## src/rtl/riscv_debug_pkg.sv

```systemverilog
// Shared command/state encodings and trace-record layout for the riscv_i16 debug tracer.
// A record is packed {multi, idx, pc, value} with value in the low bits.
package riscv_debug_pkg;

    typedef enum logic [1:0] {
        CMD_HALT  = 2'b00,
        CMD_RUN   = 2'b01,
        CMD_STEP  = 2'b10,
        CMD_CLEAR = 2'b11
    } cmd_e;

    typedef enum logic [1:0] {
        ST_HALTED   = 2'b00,
        ST_RUNNING  = 2'b01,
        ST_STEPPING = 2'b10
    } state_e;

    function automatic int rec_width(input int idx_w, input int pc_w, input int reg_w);
        return 1 + idx_w + pc_w + reg_w;
    endfunction

    function automatic int rec_pc_lsb(input int reg_w);
        return reg_w;
    endfunction

    function automatic int rec_idx_lsb(input int pc_w, input int reg_w);
        return reg_w + pc_w;
    endfunction

    function automatic int rec_multi_bit(input int idx_w, input int pc_w, input int reg_w);
        return reg_w + pc_w + idx_w;
    endfunction

endpackage

```

## src/rtl/trace_fifo.sv

```systemverilog
// Synchronous show-ahead FIFO with flush. A push on a full FIFO is taken only
// when a pop happens in the same cycle.
module trace_fifo #(
    parameter int WIDTH = 36,
    parameter int DEPTH = 16,
    localparam int AW = $clog2(DEPTH)
) (
    input  logic             clk,
    input  logic             reset,
    input  logic             flush,
    input  logic             push,
    input  logic             pop,
    input  logic [WIDTH-1:0] wdata,
    output logic [WIDTH-1:0] rdata,
    output logic             full,
    output logic             empty,
    output logic [AW:0]      count
);

    logic [WIDTH-1:0] mem [DEPTH];
    logic [AW-1:0]    wr_ptr;
    logic [AW-1:0]    rd_ptr;
    logic             do_push;
    logic             do_pop;

    assign full    = (count == (AW+1)'(DEPTH));
    assign empty   = (count == '0);
    assign do_pop  = pop && !empty;
    assign do_push = push && (!full || do_pop);
    assign rdata   = mem[rd_ptr];

    always_ff @(posedge clk) begin
        if (reset || flush) begin
            wr_ptr <= '0;
            rd_ptr <= '0;
            count  <= '0;
        end else begin
            if (do_push) wr_ptr <= wr_ptr + 1'b1;
            if (do_pop)  rd_ptr <= rd_ptr + 1'b1;
            case ({do_push, do_pop})
                2'b10:   count <= count + 1'b1;
                2'b01:   count <= count - 1'b1;
                default: count <= count;
            endcase
        end
    end

    // Storage is not reset; only pointers define validity.
    always_ff @(posedge clk) begin
        if (do_push && !flush && !reset) mem[wr_ptr] <= wdata;
    end

endmodule

```

## src/rtl/riscv_debug_tracer.sv

```systemverilog
// Run-control (HALT/RUN/STEP-N) and register-write trace for the riscv_i16 core.
// Command handshake: a command is taken on any edge where CmdValid && CmdReady.
module riscv_debug_tracer
    import riscv_debug_pkg::*;
#(
    parameter int REG_WIDTH  = 16,
    parameter int NUM_REGS   = 8,
    parameter int PC_WIDTH   = 16,
    parameter int DEPTH      = 16,
    parameter int STEP_WIDTH = 16,
    localparam int IDX_W = $clog2(NUM_REGS),
    localparam int REC_W = rec_width(IDX_W, PC_WIDTH, REG_WIDTH),
    localparam int CNT_W = $clog2(DEPTH) + 1
) (
    input  logic                          Clk,
    input  logic                          Reset,
    input  logic [NUM_REGS*REG_WIDTH-1:0] DebugData,
    input  logic [PC_WIDTH-1:0]           PC,
    input  logic                          CmdValid,
    output logic                          CmdReady,
    input  logic [1:0]                    CmdOp,
    input  logic [STEP_WIDTH-1:0]         CmdCount,
    output logic                          CpuEnable,
    output logic                          Halted,
    output logic                          TraceValid,
    input  logic                          TraceReady,
    output logic [REC_W-1:0]              TraceData,
    output logic                          Overflow,
    output state_e                        DbgState,
    output logic [CNT_W-1:0]              DbgCount
);

    state_e                        state;
    logic [STEP_WIDTH-1:0]         step_cnt;
    logic                          cmd_fire;
    logic                          clear_fire;
    logic [NUM_REGS*REG_WIDTH-1:0] shadow;
    logic                          primed;
    logic [NUM_REGS-1:0]           mask;
    logic [IDX_W-1:0]              rec_idx;
    logic [REG_WIDTH-1:0]          rec_val;
    logic                          rec_multi;
    logic                          record;
    logic                          fifo_full;
    logic                          fifo_empty;
    logic                          pop;
    logic                          push;

    assign cmd_fire   = CmdValid && CmdReady;
    assign clear_fire = cmd_fire && (CmdOp == CMD_CLEAR);
    assign DbgState   = state;

    always_ff @(posedge Clk) begin
        if (Reset) begin
            state     <= ST_HALTED;
            step_cnt  <= '0;
            CpuEnable <= 1'b0;
            Halted    <= 1'b1;
            CmdReady  <= 1'b1;
        end else begin
            case (state)
                ST_HALTED: begin
                    if (cmd_fire && CmdOp == CMD_RUN) begin
                        state     <= ST_RUNNING;
                        CpuEnable <= 1'b1;
                        Halted    <= 1'b0;
                    end else if (cmd_fire && CmdOp == CMD_STEP && CmdCount != '0) begin
                        state     <= ST_STEPPING;
                        step_cnt  <= CmdCount;
                        CpuEnable <= 1'b1;
                        Halted    <= 1'b0;
                        CmdReady  <= 1'b0;
                    end
                end
                ST_RUNNING: begin
                    if (cmd_fire && CmdOp == CMD_HALT) begin
                        state     <= ST_HALTED;
                        CpuEnable <= 1'b0;
                        Halted    <= 1'b1;
                    end
                end
                ST_STEPPING: begin
                    // The cycle that finishes the last enabled step drops CpuEnable.
                    if (step_cnt == STEP_WIDTH'(1)) begin
                        state     <= ST_HALTED;
                        step_cnt  <= '0;
                        CpuEnable <= 1'b0;
                        Halted    <= 1'b1;
                        CmdReady  <= 1'b1;
                    end else begin
                        step_cnt <= step_cnt - 1'b1;
                    end
                end
                default: begin
                    state     <= ST_HALTED;
                    step_cnt  <= '0;
                    CpuEnable <= 1'b0;
                    Halted    <= 1'b1;
                    CmdReady  <= 1'b1;
                end
            endcase
        end
    end

    always_ff @(posedge Clk) begin
        shadow <= DebugData;
        if (Reset) primed <= 1'b0;
        else       primed <= 1'b1;
    end

    // Lowest changed register wins; the loop runs high-to-low so the last hit is the lowest.
    always_comb begin
        mask    = '0;
        rec_idx = '0;
        rec_val = '0;
        for (int i = 0; i < NUM_REGS; i++) begin
            mask[i] = primed && (DebugData[i*REG_WIDTH +: REG_WIDTH] != shadow[i*REG_WIDTH +: REG_WIDTH]);
        end
        for (int i = NUM_REGS - 1; i >= 0; i--) begin
            if (mask[i]) begin
                rec_idx = IDX_W'(i);
                rec_val = DebugData[i*REG_WIDTH +: REG_WIDTH];
            end
        end
    end

    assign rec_multi  = |(mask & (mask - 1'b1));
    assign record     = |mask;
    assign TraceValid = !fifo_empty;
    assign pop        = TraceValid && TraceReady;
    assign push       = record && !clear_fire;

    always_ff @(posedge Clk) begin
        if (Reset || clear_fire) Overflow <= 1'b0;
        else if (push && fifo_full && !pop) Overflow <= 1'b1;
    end

    trace_fifo #(
        .WIDTH (REC_W),
        .DEPTH (DEPTH)
    ) u_fifo (
        .clk   (Clk),
        .reset (Reset),
        .flush (clear_fire),
        .push  (push),
        .pop   (pop),
        .wdata ({rec_multi, rec_idx, PC, rec_val}),
        .rdata (TraceData),
        .full  (fifo_full),
        .empty (fifo_empty),
        .count (DbgCount)
    );

endmodule

```

## config.mk

```make
export PLATFORM = ihp-sg13g2
export DESIGN_NAME = riscv_debug_tracer
export DESIGN_NICKNAME = d
export VERILOG_FILES = /design/src/rtl/riscv_debug_pkg.sv /design/src/rtl/trace_fifo.sv /design/src/rtl/riscv_debug_tracer.sv
export SDC_FILE = /design/constraint.sdc
export NUM_CORES = 1
export LEC_CHECK = 0
export BUFFER_PORTS_ARGS = -buffer_cell sg13g2_buf_2
export CAP_MARGIN = 20
export CORE_MARGIN = 20
export CORE_UTILIZATION = 45
export CTS_BUF_LIST = sg13g2_buf_8
export CTS_CLUSTER_SIZE = 8
export DETAILED_ROUTE_END_ITERATION = 10
export PLACE_DENSITY_LB_ADDON = 0.25
export SLEW_MARGIN = 5
export SYNTH_ARGS = -nofsm -noshare
export SYNTH_HDL_FRONTEND = slang
export SYNTH_SLANG_ARGS = --single-unit
```

## constraint.sdc

```tcl
create_clock -name Clk -period 2.1 [get_ports Clk]
set_clock_uncertainty 0.1 [all_clocks]
set_input_delay 0.42 -clock Clk [delete_from_list [all_inputs] [get_ports Clk]]
set_output_delay 0.42 -clock Clk [all_outputs]
set_load 0.05 [all_outputs]
```

==> impl_table.tex, run 1 <==
\begin{tabular}{lr}
\hline
Metric & Value \\
\hline
\multicolumn{2}{l}{\textbf{Run status}} \\
\quad Status & finished, violations left \\
\quad Violations in the final reports & fanout limit, setup timing \\
\multicolumn{2}{l}{\textbf{Drt}} \\
\quad Post-detailed-route via-to-cell ratio & 5.89 \\
\quad Total DRC errors in the routed layout & 0 \\
\quad Iteration count of the initial detailed-routing pass & 5 \\
\quad Metal3 Wirelength & 56900 µm \\
\quad Via count & between 20000 and 25000 \\
\quad Initial drt markers & 1121 \\
\quad Routed Metal2 length & 73700 µm \\
\quad Wire length after detailed routing & 133000 µm \\
\quad Routed length on Metal4 & 2740 µm \\
\quad Routed length per instance & 34.3 µm \\
\quad Detail Route Antenna Nets & 0 \\
\multicolumn{2}{l}{\textbf{Min path}} \\
\quad Hold Path Class & primary input to register \\
\multicolumn{2}{l}{\textbf{Timing}} \\
\quad Final setup viols & 528 \\
\quad Clock period minus final worst setup slack & $\sim$2.2 ns \\
\quad RSZ-0062 raised after global routing & true \\
\quad Number of max-fanout violations in the final report & 1 \\
\quad Slew Viols, Final & 0 \\
\quad Setup slack after layout & -0.112 ns \\
\quad Actual transition at the worst max-transition pin & 0.345 ns \\
\quad Portion of the clock cycle consumed by the worst path in the final layout & 1.05 \\
\quad Final number of hold-violating endpoints & 0 \\
\quad Slew margin rel. & 0.862 \\
\quad Max Clock Freq & 452 MHz \\
\multicolumn{2}{l}{\textbf{Synth}} \\
\quad Sequential cell area fraction in the yosys report & 0.561 \\
\quad Primary FF master, synth & sg13g2\_dfrbpq\_1 \\
\quad Number of distinct library cell variants in the gate-level netlist after synthesis & 35 \\
\quad Area of the mapped netlist & between 0.06 and 0.07 mm² \\
\quad Cells after Synth & between 2000 and 2500 \\
\quad Number of register bits inferred by synthesis & approximately 740 \\
\quad Synthesis warning total & 1 \\
\quad Synthesized area per cell & 26.9 µm² \\
\multicolumn{2}{l}{\textbf{Floorplan}} \\
\quad Area of the die & 0.176 mm² \\
\quad Height of the die & around 420 µm \\
\quad Count of standard-cell rows & 99 \\
\quad Die extent in x & $\sim$420 µm \\
\quad Initial Utilization & 0.457 \\
\quad I/O pin count & 214 \\
\quad Well tap count & 0 \\
\quad Standard cell core area & 0.142 mm² \\
\multicolumn{2}{l}{\textbf{Global routing}} \\
\quad Maximum number of pins on one net before global-route repair & 17 \\
\quad Global-route wire length before repair & 197000 µm \\
\quad Total congestion overflow & 0 \\
\quad Initial antenna violation count & 0 \\
\quad Vias in the first global route & 24984 \\
\quad Global-route total usage across every layer & 0.0966 \\
\multicolumn{2}{l}{\textbf{Worst setup path}} \\
\quad Critical path launch point type & register \\
\quad Crit path DAT & between 2 and 2.5 ns \\
\quad Slack of the worst reg-to-reg path & -0.11 ns \\
\quad Largest delay share family, worst path & simple AND/OR/NAND/NOR gates \\
\quad CP peak stage delay & 0.24 ns \\
\quad Required time of the critical path & 2.26 ns \\
\quad Largest fanout on the critical path & 7 \\
\quad Critical path capture point type & register \\
\quad Crit Path Class & register to register \\
\quad Worst path cell trace & xor2\_1 -> nor4\_2 -> nand4\_1 -> buf\_4 -> o21ai\_1 -> nand4\_1 -> buf\_4 -> buf\_8 -> nand4\_1 -> buf\_8 -> buf\_16 -> mux2\_1 \\
\quad Worst Path Buf+Inv & 5 \\
\quad Crit-path slowest cell & sg13g2\_nand4\_1 \\
\quad Library cell appearing most often on the critical path & sg13g2\_nand4\_1 \\
\multicolumn{2}{l}{\textbf{Place}} \\
\quad Quantity of I/O buffers inserted on ports & 213 \\
\quad Number of placed cells counting well taps & 3664 \\
\quad RePlAce Congestion & 0.494 \\
\quad Placed wire-length estimate & 102000 µm \\
\multicolumn{2}{l}{\textbf{Clocking}} \\
\quad Clock transition at the registers of the reported paths & 0.03 ns \\
\quad CTS tree & built \\
\quad Buffer levels on the longest clock path & 3 \\
\quad Clock tree root buffer cell & sg13g2\_buf\_8 \\
\quad Clock insertion delay at the later pin of the skew report & roughly 0.40 ns \\
\quad Clock Sink Count & 744 \\
\quad Number of buffers added by the clock tree synthesis step & 110 \\
\quad Count of H-tree levels built during CTS & 4 \\
\multicolumn{2}{l}{\textbf{Pwr}} \\
\quad Power density over the cells & 443 mW/mm² \\
\quad Worst supply voltage drop on vdd & 13.0 mV \\
\quad Overall power after layout & 36.9 mW \\
\quad NetSw & 7.30 mW \\
\quad Leakage power of the design & 4370 nW \\
\quad Relative contribution of the clock network to total power & 0.202 \\
\quad Part of the total power dissipated in sequential elements & 0.597 \\
\quad Switch share & 0.198 \\
\quad Power share of the combinational group & 0.201 \\
\quad Int Pwr & 29.6 mW \\
\multicolumn{2}{l}{\textbf{Layout}} \\
\quad Fraction of layout instances using a drive strength above 1 & 0.184 \\
\quad Leading cell types in the layout, fill and taps excluded & sg13g2\_tiehi (744), sg13g2\_dfrbpq\_1 (740), sg13g2\_mux2\_1 (566), sg13g2\_buf\_1 (324), sg13g2\_buf\_8 (263) \\
\quad Most common library cell in the layout ignoring fill and taps & sg13g2\_tiehi \\
\quad Count of antenna diodes in the layout & 0 \\
\quad Number of cells in the finished layout apart from fillers & 3884 \\
\quad Final nets & 4049 \\
\quad Area delta synth->final & 28.3\% \\
\multicolumn{2}{l}{\textbf{Job}} \\
\quad Max-cap viol count & 0 \\
\hline
\end{tabular}
cells in the mapped netlist (all sizes together), types with 6 or more instances:
library cell	count	area, µm²
a22oi	30	325
xnor2	6	87.1
nand2b	18	191
nor3	9	81.6
nand4	42	457
dfrbpq	744	36400
mux2	566	10300
nor2b	15	147
inv	44	240
xor2	139	2020
or2	13	118
and2	22	200
o21ai	74	671
nand2	42	305
nor2	50	370
mux4	180	6860
a21oi	37	336
nor4	47	708
a221oi	31	450
a21o	10	127
buf	265	4200
nand3	19	172
layer usage:
layer / vias to the layer above / share of wire / GRT usage
Metal1: 11819 / - / -
Metal3: 408 / 0.43 / 0.151
Metal2: 10651 / 0.55 / 0.242
Metal5: - / 0.00018 / 0
Metal4: 7 / 0.021 / 0.00163
logic make-up after synthesis:
family / after synthesis / share of synthesized area
DFF: 744 / 0.561
other: 1 / 0.000112
buffers and inverters: 309 / 0.0683
xor gates and xnor gates: 145 / 0.0324
and+or+nand+nor: 293 / 0.0456
muxes: 746 / 0.264
AOI/OAI and AO/OA: 182 / 0.0294
final cells by class:
type / instances / area (µm²)
Fill cell: 6808 / 58700
Sequential cell: 744 / 36500
Multi-Input combinational cell: 1366 / 24200
Timing Repair Buffer: 873 / 14400
Tie cell: 744 / 5400
Clock buffer: 113 / 2670
Inverter: 44 / 240
registers in the layout, summed over array words and instances, names as in the netlist, named ones only:
name           count
u_fifo.rd_ptr      4
DbgState           2
Overflow           1
step_cnt          16
u_fifo.wr_ptr      4
CmdReady           1
Halted             1
u_fifo.mem       576
primed             1
shadow           128
u_fifo.count       5
CpuEnable          1
path summary, 6_finish.rpt:
path,from,endpoint,cells past startpoint
hold reg to reg,u_fifo.mem[5][35]$_DFFE_PP_,u_fifo.mem[5][35]$_DFFE_PP_,2
setup reg to reg,shadow[41]$_DFF_P_,u_fifo.mem[10][26]$_DFFE_PP_,12
setup / recovery,shadow[41]$_DFF_P_,u_fifo.mem[10][26]$_DFFE_PP_,12
hold / removal,DebugData[76],shadow[76]$_DFF_P_,2
timing repair:
item | 4_1_cts | 5_1_grt
setup endpoints to repair | 608 | 617
resized for setup | 283 | 119
pin swaps | 34 | 20
hold buffers | 2 | 3
hold endpoints to repair | 2 | 3
setup buffers | 49 | 63
cloned | 0 | 0
metrics by stage:
stage | worst slack, ns | utilization | hold WS (ns) | TNS [ns] | cell area (µm²)
after floorplan | 0.0934 | - | 0.162 | 0 | 70400
after CTS | -0.125 | 0.574 | 0.0220 | -34.48 | 81600
after detailed placement | -0.490 | 0.532 | 0.179 | -235.89 | 75500
after global placement | -0.562 | 0.532 | 0.173 | -268.49 | 75500
after global routing | -0.301 | 0.587 | 0.000955 | -129.61 | 83400
final | -0.112 | 0.587 | 0.0980 | -29.21 | 83400
power groups by stage:
stage,sequential (mW),clock [mW],combinational (mW)
6_report,22.0,7.47,7.43
5_1_grt,22.2,8.04,7.90
4_1_cts,22.0,7.53,7.17
3_5_place_dp,22.2,0,6.29
3_3_place_gp,22.2,0,6.22
2_1_floorplan,22.0,0,4.52
No activity file was read; power rests on OpenSTA's default activity.
==> run 2, diff against run 1 <==
--- a/config.mk
+++ b/config.mk
@@ -5,13 +5,13 @@
 export SDC_FILE = /design/constraint.sdc
 export NUM_CORES = 1
 export LEC_CHECK = 0
-export BUFFER_PORTS_ARGS = -buffer_cell sg13g2_buf_2
 export CAP_MARGIN = 20
-export CORE_MARGIN = 20
+export CORE_MARGIN = 30
 export CORE_UTILIZATION = 45
 export CTS_BUF_LIST = sg13g2_buf_8
 export CTS_CLUSTER_SIZE = 8
 export DETAILED_ROUTE_END_ITERATION = 10
+export DONT_BUFFER_PORTS = 1
 export PLACE_DENSITY_LB_ADDON = 0.25
 export SLEW_MARGIN = 5
 export SYNTH_ARGS = -nofsm -noshare
==> impl_table.tex, run 2 (synthesized netlist as in run 1, its figures left out) <==
\begin{tabular}{lr}
\hline
Metric & Value \\
\hline
\multicolumn{2}{l}{\textbf{Global routing}} \\
\quad Vias in the first global route & 24041 (-3.8\%) \\
\quad Global-route total usage across every layer & 0.0899 (-0.00669) \\
\quad Initial antenna violation count & 1 (+1) \\
\quad Maximum number of pins on one net before global-route repair & 22 (+5) \\
\quad Global-route wire length before repair & 200000 µm (+1.3\%) \\
\quad Total congestion overflow & 0 (unchanged) \\
\multicolumn{2}{l}{\textbf{Drt}} \\
\quad Iteration count of the initial detailed-routing pass & 5 (unchanged) \\
\quad Post-detailed-route via-to-cell ratio & 6.12 (+3.8\%) \\
\quad Routed length per instance & 37.5 µm (+9.1\%) \\
\quad Via count & 22764 (-0.53\%) \\
\quad Initial drt markers & 1305 (+16\%) \\
\quad Wire length after detailed routing & 140000 µm (+4.6\%) \\
\quad Detail Route Antenna Nets & 0 (unchanged) \\
\quad Total DRC errors in the routed layout & 0 (unchanged) \\
\multicolumn{2}{l}{\textbf{Floorplan}} \\
\quad Height of the die & 440 µm (+4.8\%) \\
\quad Area of the die & 0.194 mm² (+9.7\%) \\
\quad Initial Utilization & 0.453 (-0.00457) \\
\quad Standard cell core area & 0.144 mm² (+1.0\%) \\
\quad Count of standard-cell rows & 100 (+1.0\%) \\
\quad Die extent in x & 440 µm (+4.8\%) \\
\quad Well tap count & 0 (unchanged) \\
\quad I/O pin count & 214 (unchanged) \\
\multicolumn{2}{l}{\textbf{Pwr}} \\
\quad Leakage power of the design & 4510 nW (+3.0\%) \\
\quad Worst supply voltage drop on vdd & 7.68 mV (-41\%) \\
\quad Power density over the cells & 443 mW/mm² (about the same) \\
\quad Overall power after layout & 37.0 mW (+0.29\%) \\
\multicolumn{2}{l}{\textbf{Timing}} \\
\quad Setup slack after layout & -0.151 ns (-0.0389 ns) \\
\quad Final number of hold-violating endpoints & 0 (unchanged) \\
\quad Portion of the clock cycle consumed by the worst path in the final layout & 1.07 (+0.0185) \\
\quad Total negative slack & -46.72 ns (-17.51 ns) \\
\quad RSZ-0062 raised after global routing & true \\
\quad Final setup viols & 570 (+8.0\%) \\
\quad Slew margin rel. & 0.850 (-0.0121) \\
\quad Worst hold slack across all endpoints & 0.0826 ns (-0.0154 ns) \\
\quad Actual transition at the worst max-transition pin & 0.375 ns (+0.0303 ns) \\
\quad Slew Viols, Final & 0 (unchanged) \\
\quad Number of max-fanout violations in the final report & 14 (+13) \\
\quad Max Clock Freq & 444 MHz (-1.7\%) \\
\quad Clock period minus final worst setup slack & 2.25 ns (+0.0389 ns) \\
\multicolumn{2}{l}{\textbf{Clocking}} \\
\quad Buffer levels on the longest clock path & 3 (unchanged) \\
\quad Clock Sink Count & 744 (unchanged) \\
\quad Count of H-tree levels built during CTS & 4 (unchanged) \\
\quad Clock insertion delay at the later pin of the skew report & 0.41 ns (about the same) \\
\quad Clock transition at the registers of the reported paths & 0.04 ns (about the same) \\
\quad Number of buffers added by the clock tree synthesis step & 111 (+0.91\%) \\
\quad Clock tree root buffer cell & sg13g2\_buf\_8 \\
\quad CTS tree & built \\
\multicolumn{2}{l}{\textbf{Worst setup path}} \\
\quad Worst R2R Start & shadow[8]\$\_DFF\_P\_ \\
\quad Worst setup endpoint & u\_fifo.mem[3][29]\$\_DFFE\_PP\_ \\
\quad Critical path launch point type & register \\
\quad Reg-to-reg critical path endpoint & u\_fifo.mem[3][29]\$\_DFFE\_PP\_ \\
\quad Crit path DAT & 2.42 ns (+0.04 ns) \\
\quad Cell depth of the worst flop-to-flop path & 14 (+2) \\
\quad Slack of the worst reg-to-reg path & -0.15 ns (-0.04 ns) \\
\quad Crit Path Class & register to register \\
\quad Beginning of the critical path & shadow[8]\$\_DFF\_P\_ \\
\quad Critical path capture point type & register \\
\quad Required time of the critical path & 2.27 ns (about the same) \\
\quad Largest fanout on the critical path & 8 (+1) \\
\multicolumn{2}{l}{\textbf{Layout}} \\
\quad Final Cell Area & 0.0836 mm² (+0.34\%) \\
\quad Number of flip-flops under the largest register name & 576 (unchanged) \\
\quad Fill cell total of the finished layout & 6716 (-1.4\%) \\
\quad Fraction of layout instances using a drive strength above 1 & 0.153 (-0.0311) \\
\quad Finished Core Util & 0.583 (-0.00389) \\
\quad Most common library cell in the layout ignoring fill and taps & sg13g2\_tiehi \\
\quad Area delta synth->final & 28.7\% \\
\quad Largest registers in the final layout & u\_fifo.mem (576), shadow (128), step\_cnt (16) \\
\quad Leading cell types in the layout, fill and taps excluded & sg13g2\_tiehi (744), sg13g2\_dfrbpq\_1 (741), sg13g2\_mux2\_1 (566), sg13g2\_buf\_8 (283), sg13g2\_mux4\_1 (180) \\
\quad Final nets & 3880 (-4.2\%) \\
\quad Largest Register & u\_fifo.mem \\
\multicolumn{2}{l}{\textbf{Run status}} \\
\quad Status & finished, violations left \\
\quad Violations in the final reports & fanout limit, setup timing \\
\multicolumn{2}{l}{\textbf{Place}} \\
\quad Placed wire-length estimate & 99800 µm (-2.0\%) \\
\quad RePlAce Congestion & 0.514 (+4.0\%) \\
\quad Quantity of I/O buffers inserted on ports & 0 (-100\%) \\
\quad Area of placed instances & 0.0732 mm² (-3.1\%) \\
\multicolumn{2}{l}{\textbf{Min path}} \\
\quad Hold Path Class & primary input to register \\
\multicolumn{2}{l}{\textbf{Job}} \\
\quad Max-cap viol count & 0 (unchanged) \\
\hline
\end{tabular}
run 2: worst min path at each step:
stage,end,start,slack (ns),cells past startpoint
floorplan,u_fifo.mem[10][35]$_DFFE_PP_,u_fifo.mem[10][35]$_DFFE_PP_,0.16,2
global placement,u_fifo.mem[5][35]$_DFFE_PP_,u_fifo.mem[5][35]$_DFFE_PP_,0.17,2
detailed placement,u_fifo.mem[15][35]$_DFFE_PP_,u_fifo.mem[15][35]$_DFFE_PP_,0.18,2
CTS,u_fifo.mem[14][17]$_DFFE_PP_,PC[1],0.001,1
global route,u_fifo.count[4]$_SDFFE_PP0P_,TraceReady,0.01,3
finish,u_fifo.count[4]$_SDFFE_PP0P_,TraceReady,0.08,3
run 2: worst max-delay path, stage by stage (launching register included):
cell	delay [ns]
sg13g2_dfrbpq_1	0.18
sg13g2_xor2_1	0.11
sg13g2_nor4_2	0.18
sg13g2_nand4_1	0.19
sg13g2_buf_2	0.14
sg13g2_o21ai_1	0.13
sg13g2_buf_2	0.14
sg13g2_buf_8	0.08
sg13g2_nand4_1	0.15
sg13g2_buf_8	0.14
sg13g2_buf_8	0.08
sg13g2_nand4_1	0.09
sg13g2_buf_8	0.15
sg13g2_buf_16	0.10
sg13g2_mux2_1	0.15
run 2: report_power, final:
| part | switching (mW) | total [mW] | internal [mW] |
|---|---|---|---|
| logic | 3.10 | 7.50 | 4.40 |
| registers | 0.639 | 22.0 | 21.4 |
| clock network | 3.55 | 7.52 | 3.97 |
run 2: what timing repair did:
action / 4_1_cts / 5_1_grt
gates resized for setup: 192 / 173
setup buffers: 41 / 75
endpoints found under the setup margin: 355 / 618
pin swaps: 12 / 25
hold buffers: 142 / 26
hold endpoints to repair: 145 / 204
cloned: 0 / 0
run 2: layout make-up:
type	instances	area, µm²	area share
Sequential cell	744	36500	0.436
Multi-Input combinational cell	1366	24300	0.291
Timing Repair Buffer	703	14500	0.174
Tie cell	744	5400	0.0646
Clock buffer	113	2670	0.0319
Inverter	44	240	0.00286
Clock inverter	5	32.7	0.000390
Antenna cell	3	16.3	0.000195
run 2: through the flow:
step           instances  setup slack [ns]
6_report            3722            -0.151
3_3_place_gp        3319            -0.528
5_1_grt             3722            -0.320
2_1_floorplan       3163            0.0934
3_5_place_dp        3319            -0.536
4_1_cts             3620            -0.143
run 2: metal layers:
layer	wire length (µm)	up-vias	part of all wire	GRT usage
Metal1	-	11476	-	-
Metal4	3450	8	0.025	0.00264
Metal3	59200	503	0.42	0.140
Metal2	76800	10777	0.55	0.225
Metal5	36	-	0.00026	0
==> run 3, diff against run 2 <==
--- a/config.mk
+++ b/config.mk
@@ -5,13 +5,13 @@
 export SDC_FILE = /design/constraint.sdc
 export NUM_CORES = 1
 export LEC_CHECK = 0
+export BUFFER_PORTS_ARGS = -buffer_cell sg13g2_buf_2
 export CAP_MARGIN = 20
 export CORE_MARGIN = 30
 export CORE_UTILIZATION = 45
 export CTS_BUF_LIST = sg13g2_buf_8
 export CTS_CLUSTER_SIZE = 8
 export DETAILED_ROUTE_END_ITERATION = 10
-export DONT_BUFFER_PORTS = 1
 export PLACE_DENSITY_LB_ADDON = 0.25
 export SLEW_MARGIN = 5
 export SYNTH_ARGS = -nofsm -noshare
==> impl_table.tex, run 3 (synthesized netlist as in run 1, its figures left out) <==
\begin{tabular}{lr}
\hline
Metric & Value \\
\hline
\multicolumn{2}{l}{\textbf{Global routing}} \\
\quad Global-route total usage across every layer & 0.0888 (-0.00112) \\
\quad Total congestion overflow & 0 (unchanged) \\
\quad GR Util Metal3 & 0.141 (+0.000924) \\
\quad Metal4 usage in global routing & 0.00224 (-0.000405) \\
\quad Vias in the first global route & 24906 (+3.6\%) \\
\quad Maximum number of pins on one net before global-route repair & 17 (-23\%) \\
\quad Global-route wire length before repair & 199000 µm (-0.50\%) \\
\quad Fraction of Metal2 tracks used by global routing & 0.220 (-0.00578) \\
\quad Initial antenna violation count & 0 (-1) \\
\quad Most congested layer reported by global routing & Metal2 \\
\multicolumn{2}{l}{\textbf{Floorplan}} \\
\quad Area of the die & 0.194 mm² (unchanged) \\
\quad Standard cell core area & 0.144 mm² (unchanged) \\
\quad Well tap count & 0 (unchanged) \\
\quad Die extent in x & 440 µm (unchanged) \\
\quad I/O pin count & 214 (unchanged) \\
\quad Height of the die & 440 µm (unchanged) \\
\quad Count of standard-cell rows & 100 (unchanged) \\
\quad Initial Utilization & 0.453 (unchanged) \\
\multicolumn{2}{l}{\textbf{Worst setup path}} \\
\quad Required time of the critical path & 2.27 ns (about the same) \\
\quad Beginning of the critical path & shadow[9]\$\_DFF\_P\_ \\
\quad Critical path capture point type & register \\
\quad Critical path launch point type & register \\
\quad Crit Path Class & register to register \\
\quad Cell depth of the worst flop-to-flop path & 12 (-2) \\
\quad Crit path DAT & 2.45 ns (+0.03 ns) \\
\quad Slack of the worst reg-to-reg path & -0.18 ns (-0.03 ns) \\
\quad Worst R2R Start & shadow[9]\$\_DFF\_P\_ \\
\quad Worst setup endpoint & u\_fifo.mem[10][19]\$\_DFFE\_PP\_ \\
\quad Largest fanout on the critical path & 7 (-1) \\
\quad Reg-to-reg critical path endpoint & u\_fifo.mem[10][19]\$\_DFFE\_PP\_ \\
\multicolumn{2}{l}{\textbf{Clocking}} \\
\quad Number of buffers added by the clock tree synthesis step & 111 (unchanged) \\
\quad CTS tree & built \\
\quad Buffer levels on the longest clock path & 3 (unchanged) \\
\quad Clock Sink Count & 744 (unchanged) \\
\quad Clock tree root buffer cell & sg13g2\_buf\_8 \\
\quad Clock insertion delay at the later pin of the skew report & 0.40 ns (about the same) \\
\quad Clock transition at the registers of the reported paths & 0.03 ns (about the same) \\
\quad Count of H-tree levels built during CTS & 4 (unchanged) \\
\multicolumn{2}{l}{\textbf{Layout}} \\
\quad Most common library cell in the layout ignoring fill and taps & sg13g2\_tiehi \\
\quad Final nets & 4038 (+4.1\%) \\
\quad Largest registers in the final layout & u\_fifo.mem (576), shadow (128), step\_cnt (16) \\
\quad Count of antenna diodes in the layout & 0 (-3) \\
\quad Number of flip-flops under the largest register name & 576 (unchanged) \\
\quad Largest Register & u\_fifo.mem \\
\quad Footprint of the flip-flops and latches & 0.0364 mm² (about the same) \\
\quad Area occupied by multi-input gates & 0.0242 mm² (-0.40\%) \\
\quad Area delta synth->final & 26.4\% \\
\quad Leading cell types in the layout, fill and taps excluded & sg13g2\_tiehi (744), sg13g2\_dfrbpq\_1 (743), sg13g2\_mux2\_1 (566), sg13g2\_buf\_1 (301), sg13g2\_buf\_8 (274) \\
\quad Fraction of layout instances using a drive strength above 1 & 0.184 (+0.0310) \\
\quad Fill cell total of the finished layout & 6985 (+4.0\%) \\
\multicolumn{2}{l}{\textbf{Run status}} \\
\quad Status & finished, violations left \\
\quad Violations in the final reports & fanout limit, setup timing \\
\multicolumn{2}{l}{\textbf{Timing}} \\
\quad Portion of the clock cycle consumed by the worst path in the final layout & 1.09 (+0.0137) \\
\quad Clock period minus final worst setup slack & 2.28 ns (+0.0288 ns) \\
\quad Actual transition at the worst max-transition pin & 0.423 ns (+0.0477 ns) \\
\quad Number of max-fanout violations in the final report & 1 (-13) \\
\quad Slew margin rel. & 0.831 (-0.0190) \\
\quad Final setup viols & 584 (+2.5\%) \\
\quad Setup slack after layout & -0.179 ns (-0.0288 ns) \\
\quad Max Clock Freq & 439 MHz (-1.3\%) \\
\quad Final number of hold-violating endpoints & 0 (unchanged) \\
\quad Slew Viols, Final & 0 (unchanged) \\
\quad Total negative slack & -74.08 ns (-27.36 ns) \\
\quad RSZ-0062 raised after global routing & true \\
\multicolumn{2}{l}{\textbf{Place}} \\
\quad Quantity of I/O buffers inserted on ports & 213 (+213) \\
\quad Placed wire-length estimate & 106000 µm (+5.7\%) \\
\quad RePlAce Congestion & 0.503 (-2.0\%) \\
\quad Worst setup slack before clock tree synthesis & -0.664 ns (-0.128 ns) \\
\multicolumn{2}{l}{\textbf{Min path}} \\
\quad Hold Path Class & primary input to register \\
\quad Worst hold start & DebugData[71] \\
\multicolumn{2}{l}{\textbf{Drt}} \\
\quad Post-detailed-route via-to-cell ratio & 5.87 (-4.0\%) \\
\quad Wire length after detailed routing & 135000 µm (-3.1\%) \\
\quad Initial drt markers & 1171 (-10\%) \\
\quad Via count & 22759 (-0.022\%) \\
\quad Routed length per instance & 34.9 µm (-7.0\%) \\
\quad Iteration count of the initial detailed-routing pass & 5 (unchanged) \\
\quad Total DRC errors in the routed layout & 0 (unchanged) \\
\quad Detail Route Antenna Nets & 0 (unchanged) \\
\multicolumn{2}{l}{\textbf{Job}} \\
\quad Max-cap viol count & 0 (unchanged) \\
\multicolumn{2}{l}{\textbf{Pwr}} \\
\quad Leakage power of the design & 4500 nW (about the same) \\
\quad Power density over the cells & 446 mW/mm² (+0.62\%) \\
\quad Worst supply voltage drop on vdd & 14.1 mV (+84\%) \\
\hline
\end{tabular}
run 3: changes by cell type in the layout (fill, tap and decap cells not counted), sizes merged:
cell	change
inv	-1
antennanp	-3
dlygate4sd3	-159
buf	+317
run 3: final cells by class:
cell class,instances,share of cell area
multi-input cells,1366,0.295
tie cells,744,0.0657
clock inverters,4,0.000353
inverters,44,0.00292
clock buffers,113,0.0324
repair buffers,861,0.160
flip-flops and latches,744,0.444
run 3: how the worst min path moves through the flow:
stage                                         endpoint  cells after the start
after floorplan           u_fifo.mem[10][35]$_DFFE_PP_                      2
after global placement     u_fifo.mem[9][35]$_DFFE_PP_                      2
after detailed placement   u_fifo.mem[4][35]$_DFFE_PP_                      2
after CTS                           shadow[25]$_DFF_P_                      1
after global routing                shadow[88]$_DFF_P_                      2
final                               shadow[71]$_DFF_P_                      2
run 3: layer usage:
layer | routed length, µm | vias to the layer above | share of wire
Metal4 | 2820 | 4 | 0.021
Metal5 | 42 | - | 0.00031
Metal1 | - | 11784 | -
Metal2 | 74000 | 10566 | 0.55
Metal3 | 58300 | 405 | 0.43
run 3: power breakdown:
group          total, mW  internal, mW  switching [mW]
combinational       7.09          3.94            3.15
clock               7.48          3.97            3.51
sequential          22.0          21.4           0.648
run 3: worst max-delay path: stages, from the launching register on:
cell and delay (ns):
sg13g2_dfrbpq_1 0.17, sg13g2_xor2_1 0.11, sg13g2_nor4_2 0.18, sg13g2_nand4_1 0.22, sg13g2_buf_2 0.14, sg13g2_o21ai_1 0.16, sg13g2_buf_2 0.13, sg13g2_nand4_1 0.19
sg13g2_buf_4 0.16, sg13g2_nand4_1 0.15, sg13g2_buf_4 0.18, sg13g2_buf_8 0.09, sg13g2_mux2_1 0.16
run 3: per-stage QoR:
stage / cells / utilization / power (mW) / instance area, µm² / hold WS (ns)
global route: 3876 / 0.572 / 37.8 / 82200 / 0.00174
floorplan: 3163 / - / 26.5 / 70400 / 0.162
detailed placement: 3666 / 0.528 / 28.6 / 75700 / 0.177
CTS: 3846 / 0.569 / 36.8 / 81700 / 0.00844
finish: 3876 / 0.572 / 36.6 / 82200 / 0.0900
global placement: 3666 / 0.528 / 28.5 / 75700 / 0.172
run 3: what timing repair did:
item / 4_1_cts / 5_1_grt
setup endpoints to repair: 616 / 617
pin swaps: 15 / 7
hold endpoints to repair: 1 / 8
hold buffers: 1 / 8
resized for setup: 252 / 16
setup buffers: 62 / 22
cloned: 0 / 0
